$ cat src/rtl/fetch_if.sv
// Instruction-memory request/ready bus between the fetch stage and instruction memory.
interface fetch_if;
  logic        mem_req;
  logic [31:0] mem_addr;
  logic        mem_ready;
  logic [31:0] mem_rdata;

  modport master (
    output mem_req,
    output mem_addr,
    input  mem_ready,
    input  mem_rdata
  );

  modport slave (
    input  mem_req,
    input  mem_addr,
    output mem_ready,
    output mem_rdata
  );
endinterface

$ cat src/rtl/fetch.sv
// Instruction fetch stage: owns the fetch PC, runs the memory handshake, keeps a one-word
// skid buffer for decode stalls and squashes wrong-path responses after a redirect.
module fetch #(
  parameter logic [31:0] RESET_PC = 32'h0000_0000,
  parameter logic [31:0] NOP_INSN = 32'h0000_0013
) (
  input  logic        clk,
  input  logic        rst_n,
  input  logic        stall_i,
  input  logic        branch_taken_i,
  input  logic [31:0] branch_target_i,
  fetch_if.master     mem,
  output logic [31:0] instruction_o,
  output logic [31:0] pc_o,
  output logic        valid_o
);

  typedef enum logic [1:0] {StIdle, StFetch, StHold, StDrain} state_e;

  state_e      state_q, state_d;
  logic [31:0] addr_q, addr_d;
  logic [31:0] insn_q, insn_d;
  logic [31:0] pc_q, pc_d;
  logic        valid_q, valid_d;
  logic [31:0] skid_q, skid_d;
  logic [31:0] skid_pc_q, skid_pc_d;
  logic [31:0] target_q, target_d;

  logic [31:0] br_tgt;
  logic [1:0]  unused_tgt_lsbs;
  logic        consumed;

  assign br_tgt          = {branch_target_i[31:2], 2'b00};
  assign unused_tgt_lsbs = branch_target_i[1:0];
  assign consumed        = valid_q & ~stall_i;

  always_comb begin
    state_d   = state_q;
    addr_d    = addr_q;
    insn_d    = insn_q;
    pc_d      = pc_q;
    valid_d   = valid_q;
    skid_d    = skid_q;
    skid_pc_d = skid_pc_q;
    target_d  = target_q;
    unique case (state_q)
      StIdle: state_d = StFetch;
      StFetch: begin
        if (branch_taken_i) begin
          valid_d = 1'b0;
          insn_d  = NOP_INSN;
          if (mem.mem_ready) begin
            addr_d = br_tgt;
          end else begin
            // Request already issued: address must stay put until it completes.
            target_d = br_tgt;
            state_d  = StDrain;
          end
        end else if (mem.mem_ready) begin
          addr_d = addr_q + 32'd4;
          if (!valid_q || !stall_i) begin
            insn_d  = mem.mem_rdata;
            pc_d    = addr_q;
            valid_d = 1'b1;
          end else begin
            skid_d    = mem.mem_rdata;
            skid_pc_d = addr_q;
            state_d   = StHold;
          end
        end else if (consumed) begin
          valid_d = 1'b0;
          insn_d  = NOP_INSN;
        end
      end
      StHold: begin
        if (branch_taken_i) begin
          valid_d = 1'b0;
          insn_d  = NOP_INSN;
          addr_d  = br_tgt;
          state_d = StFetch;
        end else if (!stall_i) begin
          insn_d  = skid_q;
          pc_d    = skid_pc_q;
          valid_d = 1'b1;
          state_d = StFetch;
        end
      end
      StDrain: begin
        // A fresh redirect only retargets; any response this cycle is wrong-path anyway.
        if (branch_taken_i) begin
          target_d = br_tgt;
        end else if (mem.mem_ready) begin
          addr_d  = target_q;
          state_d = StFetch;
        end
      end
      default: state_d = StIdle;
    endcase
  end

  always_ff @(posedge clk or negedge rst_n) begin
    if (!rst_n) begin
      state_q   <= StIdle;
      addr_q    <= RESET_PC;
      insn_q    <= NOP_INSN;
      pc_q      <= RESET_PC;
      valid_q   <= 1'b0;
      skid_q    <= 32'h0;
      skid_pc_q <= 32'h0;
      target_q  <= 32'h0;
    end else begin
      state_q   <= state_d;
      addr_q    <= addr_d;
      insn_q    <= insn_d;
      pc_q      <= pc_d;
      valid_q   <= valid_d;
      skid_q    <= skid_d;
      skid_pc_q <= skid_pc_d;
      target_q  <= target_d;
    end
  end

  assign mem.mem_req  = (state_q == StFetch) || (state_q == StDrain);
  assign mem.mem_addr = addr_q;
  assign instruction_o = insn_q;
  assign pc_o          = pc_q;
  assign valid_o       = valid_q;

endmodule

$ cat src/flat_wrapper.sv
// flat-port wrapper written by rule: the top's interface ports become plain ports
module fetch_flat 
#(
  parameter logic [31:0] RESET_PC = 32'h0000_0000,
  parameter logic [31:0] NOP_INSN = 32'h0000_0013
)
  (clk, rst_n, stall_i, branch_taken_i, branch_target_i, instruction_o, pc_o, valid_o, mem_mem_req, mem_mem_addr, mem_mem_ready, mem_mem_rdata);
  fetch_if mem_i ();
  input  logic clk;
  input  logic rst_n;
  input  logic stall_i;
  input  logic branch_taken_i;
  input  logic [31:0] branch_target_i;
  output logic [31:0] instruction_o;
  output logic [31:0] pc_o;
  output logic valid_o;
  output wire logic [$bits(mem_i.mem_req)-1:0] mem_mem_req;
  output wire logic [$bits(mem_i.mem_addr)-1:0] mem_mem_addr;
  input wire logic [$bits(mem_i.mem_ready)-1:0] mem_mem_ready;
  input wire logic [$bits(mem_i.mem_rdata)-1:0] mem_mem_rdata;
  assign mem_mem_req = mem_i.mem_req;
  assign mem_mem_addr = mem_i.mem_addr;
  assign mem_i.mem_ready = mem_mem_ready;
  assign mem_i.mem_rdata = mem_mem_rdata;
  fetch #(.RESET_PC(RESET_PC), .NOP_INSN(NOP_INSN)) u_core (.clk(clk), .rst_n(rst_n), .stall_i(stall_i), .branch_taken_i(branch_taken_i), .branch_target_i(branch_target_i), .mem(mem_i), .instruction_o(instruction_o), .pc_o(pc_o), .valid_o(valid_o));
endmodule
$ cat config.mk
export PLATFORM = asap7
export DESIGN_NAME = fetch_flat
export DESIGN_NICKNAME = d
export VERILOG_FILES = /design/src/rtl/fetch_if.sv /design/src/rtl/fetch.sv /design/src/flat_wrapper.sv
export SDC_FILE = /design/constraint.sdc
export NUM_CORES = 1
export LEC_CHECK = 0
export BUFFER_PORTS_ARGS = -buffer_cell BUFx3_ASAP7_75t_R
export CORE_MARGIN = 1
export CORE_UTILIZATION = 50
export CORNER = TC
export DETAILED_ROUTE_END_ITERATION = 10
export PLACE_DENSITY = 0.73
export SETUP_SLACK_MARGIN = 50.0
export SLEW_MARGIN = 20
export SYNTH_ARGS = -nofsm -noshare
export SYNTH_HDL_FRONTEND = slang
export SYNTH_SLANG_ARGS = --single-unit
export TNS_END_PERCENT = 10
$ cat constraint.sdc
# times in ps, capacitances in fF
create_clock -name clk -period 300 [get_ports clk]
set_clock_uncertainty 10 [all_clocks]
set_input_delay 30 -clock clk [delete_from_list [all_inputs] [get_ports clk]]
set_output_delay 30 -clock clk [all_outputs]
set_load 5 [all_outputs]
### Yosys cells after proc, flatten, opt, wreduce, memory -nomap -nowiden

Cells that the tools add are included.

| operators by class | value |
|---|---|
| multiplexer cells | 39 |
| eq/ne operators | 20 |
| reductions and logical operators | 14 |
| add/subtract/negate cells | 1 |
| bitwise operators | 4 |

Operators with widths:

| cell | number |
|---|---|
| 2-to-1 mux 32 bit | 19 |
| one-hot mux 32 bit (2 select lines) | 3 |
| one-hot mux 32 bit (3 select lines) | 1 |
| adder 32 x 3 -> 32 bit, second input constant | 1 |
| != test 2 bit, second input constant | 10 |
| 2-to-1 mux 2 bit | 8 |
| != test 3 bit, second input constant | 4 |
| AND reduction 4 bit | 3 |
| AND reduction 6 bit | 2 |
| != test 4 x 3 -> 1 bit, second input constant | 2 |
| one-hot mux 2 bit (4 select lines) | 1 |
| 2-to-1 mux 1 bit | 6 |
| AND reduction 5 bit | 1 |
| equality test 2 bit, second input constant | 2 |
| nonzero test 2 bit | 2 |
| NOT 1 bit | 3 |
| nonzero test 3 bit | 1 |
| equality test 2 x 1 -> 1 bit, second input constant | 1 |
| zero test 1 bit | 2 |
| zero test 2 bit | 1 |
| logical OR 1 bit | 2 |
| != test 2 x 1 -> 1 bit, second input constant | 1 |
| one-hot mux 1 bit (2 select lines) | 1 |
| bitwise AND 1 bit | 1 |

| word-level totals | value |
|---|---|
| logic and storage cells | 86 |
| register bits after elaboration | 195 |
| input bits | 69 |
| output and inout port bits | 98 |

### Depth between registers and ports, before layout

Gate-level depths: netlist of run 1.

| depth | value |
|---|---|
| word-level depth | 6 |
| gate-level depth with buffers | 8 |

### Worst setup path before layout of run 1

No wires, ideal clock.

| timing | value |
|---|---|
| path type | reg-to-reg |
| start point | reg u_core.addr_q[11], in the netlist u_core.mem.mem_addr[11] |
| end point | reg u_core.addr_q[28], in the netlist u_core.mem.mem_addr[28] |
| setup slack | -39.5 ps |
| required time | 267.2 ps |
| cell stages (with the launch flop) | 8 |
| path buffers | 1 |
| arrival | 306.7 ps |
| period minus slack after synthesis | 339.5 ps |
| setup time | 22.8 ps |
| cell sequence | DFFASRHQNx1 -> OR4x1 -> OR5x1 -> OR3x1 -> BUFx6f -> OR3x1 -> AO32x1 -> AOI21x1 |

| between the ends | value |
|---|---|
| longest elaborated chain between the ends | 4 |

Ends and longest elaborated chain:

| what | line | RTL |
|---|---|---|
| start, declared | fetch.sv:21 | `logic [31:0] addr_q, addr_d;` |
| start signal, assigned | fetch.sv:113 | `addr_q <= addr_d;` |
| adder 32 x 3 -> 32 bit | fetch.sv:60 | `addr_d = addr_q + 32'd4;` |
| 2-to-1 mux 32 bit | fetch.sv:59 | `end else if (mem.mem_ready) begin` |
| 2-to-1 mux 32 bit | fetch.sv:49 | `if (branch_taken_i) begin` |
| one-hot mux 32 bit (3 select lines) | fetch.sv:46 | `unique case (state_q)` |

No other way between the ends. The select of a mux whose other input is x is not followed.
A chain may end at the register's enable or synchronous reset.

### Final worst setup path of run 1

| timing | value |
|---|---|
| start point | reg u_core.addr_q[5], in the netlist u_core.mem.mem_addr[5] |
| end point | reg u_core.addr_q[28], in the netlist u_core.mem.mem_addr[28] |

The elaborated chain is that of the path after synthesis.

==> results.tsv, run 1 <==
metric	value	unit
status	complete, but fails checks	
violations	negative setup slack	
hold_violations	0	
rr_worst_depth	6	
whs	3.71	ps
syn_area_per_cell	0.139	sq um
holdPathStages	5	
cp_max_fo	7	
p_leak	175	nW
cts_buffers	17	
drt-total-wl	3.86	mm
route.m4.wl	501	microns
cts_tree	built	
grt_usage	12.3	%
ys_warn_count	1	
drt_iter0_markers	317	
dpl.hpwl	2.40	mm
min_to	u_core.target_q[29]	
die-area	367	sq um
startpoint_type	flop	
grt_pass1_wl	5.85	mm
hold_path_class	input pin to flop	
cts_num_sinks	187	
fin_ws	-29.2	ps
overflow	0	
ant_nets	0	
ys.flop_type	DFFASRHQNx1	
htreeDepth	4	
critPathKind	flop to flop	
gp_congestion	0.584	
ys_seq_elements	187	
die_y	19.2	microns
ir_worst_vdd	0.00777	V
r2r-end	u_core.mem.mem_addr[28]	
clk_pin_slew	22	ps
netlist-cell-type-count	36	
cts_root_buf	BUFx4	
timing.fmax	3.04	GHz
cap_viol_max_count	0	
end_kind	flop	
setup_viol	48	
diodes	0	
post-route-min-period	329	ps
route.detailed.drc	0	
worst_pin_slew	203	ps
io_buffers	160	
worstSkewPairLatency	90	ps
seq_area_frac_synth	48.1	%
nets	1782	
netlist_area	147	sq um
fin_cells	1852	
grt_max_degree	44	
timing.final.crit_share	110	%
syn-instance-count	1059	
coreArea	291	sq um
max-slew-margin-rel	36.6	%
cts_buffer_depth	2	
highest_layer	M5	
rsz0062_at_grt	true	
avgRoutedWirePerCell	2.08	microns
r2r-start	u_core.mem.mem_addr[5]	
grt_pass1_vias	11300	
powerDensity	16400	mW/mm^2
syn_to_final_growth	47.8	%
die_w	19.2	microns
drive_gt1_share	52.1	%
dp_cells	1539	
async_reset_ff_share	100	%
maxSlewViolCount	0	
route.m3.wl	1.96	mm
wl_m2	1.32	mm
vias	12800	
std_cell_rows	63	
cp.arrival	387	ps
num_io_pins	167	
reg2reg_setup_slack	-29	ps
required	358	ps
initial_core_util	50.6	%
holdCritStartpoint	branch_target_i[29]	
dr.pass1.iters	5	
viasPerCell	6.93	
[worst max-delay path: stages, from the launching register on]
cell         delay, ps
DFFASRHQNx1         68
OR4x1               47
OR4x2               49
OR3x2               48
OR3x1               36
AO32x1              34
AOI21x1             14
[registers in the layout, summed over array words and instances, names as in the netlist]
name,cells
u_core.instruction_o,32
u_core.skid_q,32
u_core.mem.mem_addr,30
u_core.pc_o,30
u_core.skid_pc_q,30
u_core.target_q,30
u_core.state_q,2
u_core.valid_o,1
[per-stage QoR]
stage / utilization (%) / setup TNS [ps] / power, mW / worst slack [ps] / instance area, sq um
5_1_grt: 74.7 / -899 / 3.67 / -33.8 / 218
2_1_floorplan: - / -635 / 2.27 / -30.4 / 156
3_3_place_gp: 60.6 / -180 / 2.67 / -21.3 / 176
6_report: 74.7 / -449 / 3.57 / -29.2 / 218
3_5_place_dp: 60.6 / -332 / 2.69 / -32.8 / 176
4_1_cts: 72.5 / -309 / 3.51 / -28.9 / 211
[report_power, final]
| group | leakage (nW) | switching [mW] | internal (mW) |
|---|---|---|---|
| Sequential | 34.3 | 0.214 | 1.10 |
| Combinational | 134 | 0.822 | 0.852 |
| Clock | 7.26 | 0.301 | 0.287 |
| Total | 175 | 1.34 | 2.23 |
[cells in the final DEF, fill, tap and decap left out, types with 9 or more instances in the layout]
cell type,instances
BUFx2,241
BUFx3,206
DFFASRHQNx1,187
TIEHIx1,187
AO21x1,139
OA21x2,137
INVx1,113
NOR2x2,64
NAND2x2,60
BUFx6f,52
AND3x1,38
OR3x1,33
AO221x1,33
OA211x2,20
NOR2x1,20
BUFx10,20
NAND2x1,18
BUFx12f,18
OAI21x1,17
INVx3,14
OR4x1,10
INVx4,9
OR2x2,9
[final cells by class]
cell class	count	area [sq um]
tie cells	191	8.35
inverters	140	7.00
fillers	1275	73.5
clock buffers	19	3.78
repair buffers	528	50.7
well taps	126	3.67
clock inverters	13	1.72
flip-flops and latches	187	70.9
multi-input cells	648	71.5
[worst max-delay path by stage]
stage	slack (ps)	from	endpoint
finish	-29	u_core.mem.mem_addr[5]	u_core.mem.mem_addr[28]
global route	-34	u_core.mem.mem_addr[5]	u_core.mem.mem_addr[28]
detailed placement	-33	u_core.mem.mem_addr[5]	u_core.mem.mem_addr[28]
global placement	-21	u_core.mem.mem_addr[5]	u_core.mem.mem_addr[30]
floorplan	-30	u_core.mem.mem_addr[2]	u_core.mem.mem_addr[29]
CTS	-29	u_core.mem.mem_addr[5]	u_core.mem.mem_addr[24]
[metal layers]
metal  global-route usage [%]  vias up
M7                          0        -
M6                          0        0
M5                       2.50        0
M4                       2.62       99
M3                       24.8     1038
M2                       30.4     7008
M1                          -     4686
[timing repair]
action,CTS,global route
hold buffers,215,26
pin swaps,149,74
endpoints found under the hold margin,193,26
setup buffers,13,16
setup endpoints to repair,217,219
gates resized for setup,265,41
cloned,4,7
[cells by family (layout without fill, tap and decap cells)]
family / after synthesis / in the layout / synth area share (%)
compound gates: 372 / 372 / 26.4
xor+xnor: 7 / 7 / 0.772
fa+ha+maj: 1 / 1 / 0.0891
buf+inv: 222 / 700 / 8.35
flops: 187 / 187 / 48.1
other cells: 2 / 191 / 0.0594
simple gates: 268 / 268 / 16.2
[Yosys cell counts (4+ instances only)]
master       instances  area (sq um)
OA211x2             20          2.33
AO32x1               6         0.700
AND3x1              39          3.41
BUFx2               78          5.69
OR3x1               35          3.06
NOR2x1              84          7.35
DFFASRHQNx1        187          70.9
OR5x1                6         0.700
AOI211x1             4         0.700
INVx1              139          6.08
AO21x1             139          12.2
OR2x2               11         0.962
XNOR2x2              6         0.962
AO221x1             33          4.81
NAND2x1             78          6.82
OAI21x1             17          1.98
OA21x2             137          14.0
OR4x1               10          1.02
AOI21x1              6         0.700
(Power assumes the default switching activity.)
==> run 2, diff against run 1 <==
MAX_ROUTING_LAYER = M5   (was default)
PLACE_DENSITY = 0.82   (was 0.73)
==> results.tsv, run 2 (synthesized netlist as in run 1, its figures left out) <==
metric	value	unit
status	complete, but fails checks	
violations	negative setup slack	
drive_gt1_share	48.2	%
cts_num_sinks	187	
timing.final.crit_share	107	%
ir_worst_vdd	0.00750	V
reg2reg_setup_slack	-22	ps
placed_area	176	sq um
worstSkewPairLatency	87	ps
die_w	19.2	microns
grt_busiest_layer	M2	
critPathKind	flop to flop	
max-slew-margin-rel	29.2	%
grt_pass1_wl	5.80	mm
dpl.hpwl	2.40	mm
hold_path_class	input pin to flop	
fin_ws	-22.1	ps
initial_core_util	50.6	%
m3_usage	25.1	%
cts_tree	built	
r2r-start	u_core.mem.mem_addr[11]	
final_common_cell	BUFx2	
die-area	367	sq um
end_kind	flop	
overflow	0	
p_leak	167	nW
die_y	19.2	microns
vias	12600	
holdCritStartpoint	mem_mem_rdata[12]	
startpoint_type	flop	
gp_congestion	0.713	
r2r-end	u_core.mem.mem_addr[26]	
diodes	0	
std_cell_rows	63	
route.m4.wl	516	microns
ant_nets	0	
min_to	u_core.skid_q[12]	
timing.fmax	3.10	GHz
powerDensity	16800	mW/mm^2
fin_util	72.3	%
grt_max_degree	53	
maxSlewViolCount	0	
rsz0062_at_grt	true	
cts_buffers	17	
cts_root_buf	BUFx4	
grt_pass1_vias	11300	
clk_pin_slew	18	ps
cp.arrival	389	ps
fin_area	211	sq um
post-route-min-period	322	ps
hold_violations	0	
htreeDepth	4	
grt_usage	15.9	%
rr_worst_depth	6	
route.detailed.drc	0	
gr-usage-m4	2.79	%
whs	4.73	ps
cap_viol_max_count	0	
dr.pass1.iters	4	
drt-total-wl	3.78	mm
coreArea	291	sq um
syn_to_final_growth	43.0	%
m2_usage	28.8	%
wl_m2	1.20	mm
cts_buffer_depth	2	
power	3.53	mW
worst_pin_slew	226	ps
required	367	ps
layout_common_cells	203 x BUFx2, 195 x BUFx3, 187 x DFFASRHQNx1, 187 x TIEHIx1, 139 x AO21x1	
nFillCells	1140	
cp_max_fo	7	
avgRoutedWirePerCell	2.10	microns
viasPerCell	7.01	
io_buffers	160	
num_io_pins	167	
drt_iter0_markers	418	
setup_viol	68	
nets	1727	
route.m3.wl	1.97	mm
holdPathStages	5	
==> run 2: cell count changes in the layout (fill, tap and decap cells not counted), moves of 4 or more <==
cell,change
NAND2x2,-21
NAND2x1,+21
BUFx3,-11
NOR2x1,+16
BUFx2,-38
NOR2x2,-16
BUFx4f,+4
==> run 2: how the worst max path moves through the flow <==
stage | start | endpoint | slack [ps] | cells past startpoint
final | u_core.mem.mem_addr[11] | u_core.mem.mem_addr[26] | -22 | 6
after global routing | u_core.mem.mem_addr[11] | u_core.mem.mem_addr[28] | -26 | 6
after global placement | u_core.mem.mem_addr[5] | u_core.mem.mem_addr[24] | -20 | 6
after CTS | u_core.mem.mem_addr[6] | u_core.mem.mem_addr[26] | -21 | 6
after detailed placement | u_core.mem.mem_addr[5] | u_core.mem.mem_addr[28] | -24 | 6
after floorplan | u_core.mem.mem_addr[2] | u_core.mem.mem_addr[29] | -30 | 7
==> run 2: cell type report <==
cell class	count	area [sq um]	area share (%)
sequential	187	70.9	33.7
tap	126	3.67	1.75
clock buffer	21	4.02	1.91
tie	191	8.35	3.97
timing repair buffer	473	45.2	21.5
inverter	140	6.97	3.31
multi-input combinational	648	69.4	33.0
clock inverter	11	2.06	0.977
==> run 2: worst max-delay path: stages (launching register included) <==
cell         delay, ps
DFFASRHQNx1         62
OR4x1               50
OR5x1               49
OR3x2               49
OR3x1               32
OA211x2             35
OA22x2              26
==> run 2: routing by layer <==
metal	share of wire, %	vias up
M1	-	4576
M2	32	6813
M3	52	1077
M4	14	122
M5	2.6	0
M6	0	0
M7	0	-
==> run 2: repair_timing <==
action                                 CTS  global route
endpoints found under the hold margin  172             7
gates resized for setup                173           107
setup buffers                            3            11
hold buffers                           195             7
setup endpoints to repair              216           218
gates cloned                             2             5
pin swaps                               43            47
==> run 2: power breakdown <==
group          total (mW)  leakage [nW]  internal (mW)  switching (mW)
registers            1.31          34.3           1.10           0.212
clock network       0.599          7.48          0.300           0.299
logic                1.62           125          0.818           0.804
total                3.53           167           2.21            1.32
==> run 2: through the flow <==
| stage | cells | worst slack, ps | setup TNS [ps] |
|---|---|---|---|
| finish | 1797 | -22.1 | -670 |
| global route | 1797 | -25.9 | -1010 |
| CTS | 1774 | -20.8 | -297 |
| detailed placement | 1542 | -24.2 | -372 |
| global placement | 1542 | -20.3 | -294 |
| floorplan | 1248 | -30.4 | -635 |
==> run 3, diff against run 2 <==
SETUP_SLACK_MARGIN = default   (was 50.0)
==> results.tsv, run 3 (synthesized netlist as in run 1, its figures left out) <==
metric	value	unit
io_buffers	160	
cap_viol_max_count	0	
cp_slowest_stage_delay	71	ps
diodes	0	
post-route-min-period	336	ps
crit_chain	OR4x1 > OR4x2 > OR4x1 > OR4x1 > AOI211x1 > OA21x2	
grt_max_degree	61	
avgRoutedWirePerCell	2.02	microns
num_io_pins	167	
crit_path_top_delay_cell	DFFASRHQNx1	
dp_cells	1535	
ir_worst_vdd	0.00727	V
die_y	19.2	microns
worst_pin_slew	133	ps
drive_gt1_share	40.5	%
dpl.hpwl	2.42	mm
startpoint_type	flop	
cts_buffers	17	
grt_pass1_vias	10900	
rsz0062_at_grt	true	
std_cell_rows	63	
clk_pin_slew	18	ps
cp_max_fo	4	
power	3.34	mW
gp_congestion	0.692	
cts_buffer_depth	2	
path_buf_inv	0	
critical_path.top_delay_family	simple AND/OR/NAND/NOR gates	
overflow	0	
coreArea	291	sq um
critPathKind	flop to flop	
whs	-0.317	ps
nFillCells	1282	
syn_to_final_growth	33.3	%
cts_num_sinks	187	
max-slew-margin-rel	58.3	%
fin_ws	-36.4	ps
grt_pass1_wl	5.59	mm
hold_violations	1	
htreeDepth	4	
status	complete, but fails checks	
dr.pass1.iters	4	
setup_viol	60	
die-area	367	sq um
nets	1697	
required	357	ps
powerDensity	17000	mW/mm^2
violations	negative hold slack, negative setup slack	
timing.fmax	2.97	GHz
grt_usage	15.4	%
vias	12200	
die_w	19.2	microns
timing.final.crit_share	112	%
cts_root_buf	BUFx4	
drt_iter0_markers	478	
fin_cells	1766	
cts_tree	built	
end_kind	flop	
drt-total-wl	3.57	mm
initial_core_util	50.6	%
hold_path_class	input pin to asynchronous set/reset pin	
final_common_cell	BUFx3	
ant_nets	0	
worstSkewPairLatency	89	ps
path_common_cell	OR4x1	
maxSlewViolCount	0	
route.detailed.drc	0	
p_leak	143	nW
viasPerCell	6.92	
layout_common_cells	221 x BUFx3, 193 x BUFx2, 187 x DFFASRHQNx1, 187 x TIEHIx1, 139 x AO21x1	
cp.arrival	393	ps
run 3: stage by stage:
step | util [%] | setup TNS [ps] | instance area [sq um] | hold WS, ps | setup WS (ps)
final | 67.4 | -845 | 196 | -0.317 | -36.4
after global routing | 67.4 | -1085 | 196 | 0.552 | -41.1
after CTS | 67.2 | -524 | 196 | 0.579 | -31.7
after detailed placement | 60.3 | -274 | 176 | 30.6 | -25.3
after global placement | 60.3 | -144 | 176 | 30.9 | -16.8
after floorplan | - | -834 | 156 | -6.67 | -30.4
run 3: cell type report:
cell class              instances  area [sq um]  share of cell area, %
multi-input cells             648          64.2                   32.7
tie cells                     191          8.35                   4.26
inverters                     140          6.18                   3.15
clock inverters                12          1.71                  0.869
clock buffers                  19          3.78                   1.92
flip-flops and latches        187          70.9                   36.1
well taps                     126          3.67                   1.87
repair buffers                443          37.5                   19.1
run 3: metal layers:
layer | up-vias | track usage, % | part of all wire [%] | wire length (microns)
M7 | - | - | 0 | 0
M6 | 0 | - | 0 | 0
M5 | 0 | 2.53 | 2.5 | 90
M4 | 114 | 2.45 | 14 | 516
M3 | 1027 | 24.3 | 49 | 1770
M2 | 6564 | 28.3 | 34 | 1200
M1 | 4516 | - | - | -
run 3: worst register-to-register path, stage by stage, from the launching register on:
cell	delay (ps)
DFFASRHQNx1	71
OR4x1	45
OR4x2	49
OR4x1	48
OR4x1	46
AOI211x1	18
OA21x2	28
run 3: final timing paths:
path                                           end  slack [ps]  depth (start not counted)               startpoint
setup / recovery           u_core.mem.mem_addr[24]         -36                          6   u_core.mem.mem_addr[5]
hold / removal                      u_core.pc_o[5]        -0.3                          5                    rst_n
setup reg to reg           u_core.mem.mem_addr[24]         -36                          6   u_core.mem.mem_addr[5]
hold reg to reg            u_core.instruction_o[4]          48                          1  u_core.instruction_o[4]
max in group asynchronous  u_core.instruction_o[4]         181                          5                    rst_n
min in group clk               u_core.target_q[20]           2                          5      branch_target_i[20]
run 3: repair_timing:
item                                    4_1_cts  5_1_grt
cloned                                        0        3
endpoints found under the setup margin       90      137
hold buffers                                192        1
setup buffers                                 2        2
hold endpoints to repair                    295        1
pin swaps                                    15       10
resized for setup                             6        8
run 3: power by group:
part | internal, mW | leakage (nW) | total (mW) | switching [mW]
sequential | 1.10 | 34.3 | 1.26 | 0.166
combinational | 0.723 | 101 | 1.49 | 0.766
clock | 0.287 | 7.28 | 0.584 | 0.297
total | 2.11 | 143 | 3.34 | 1.23
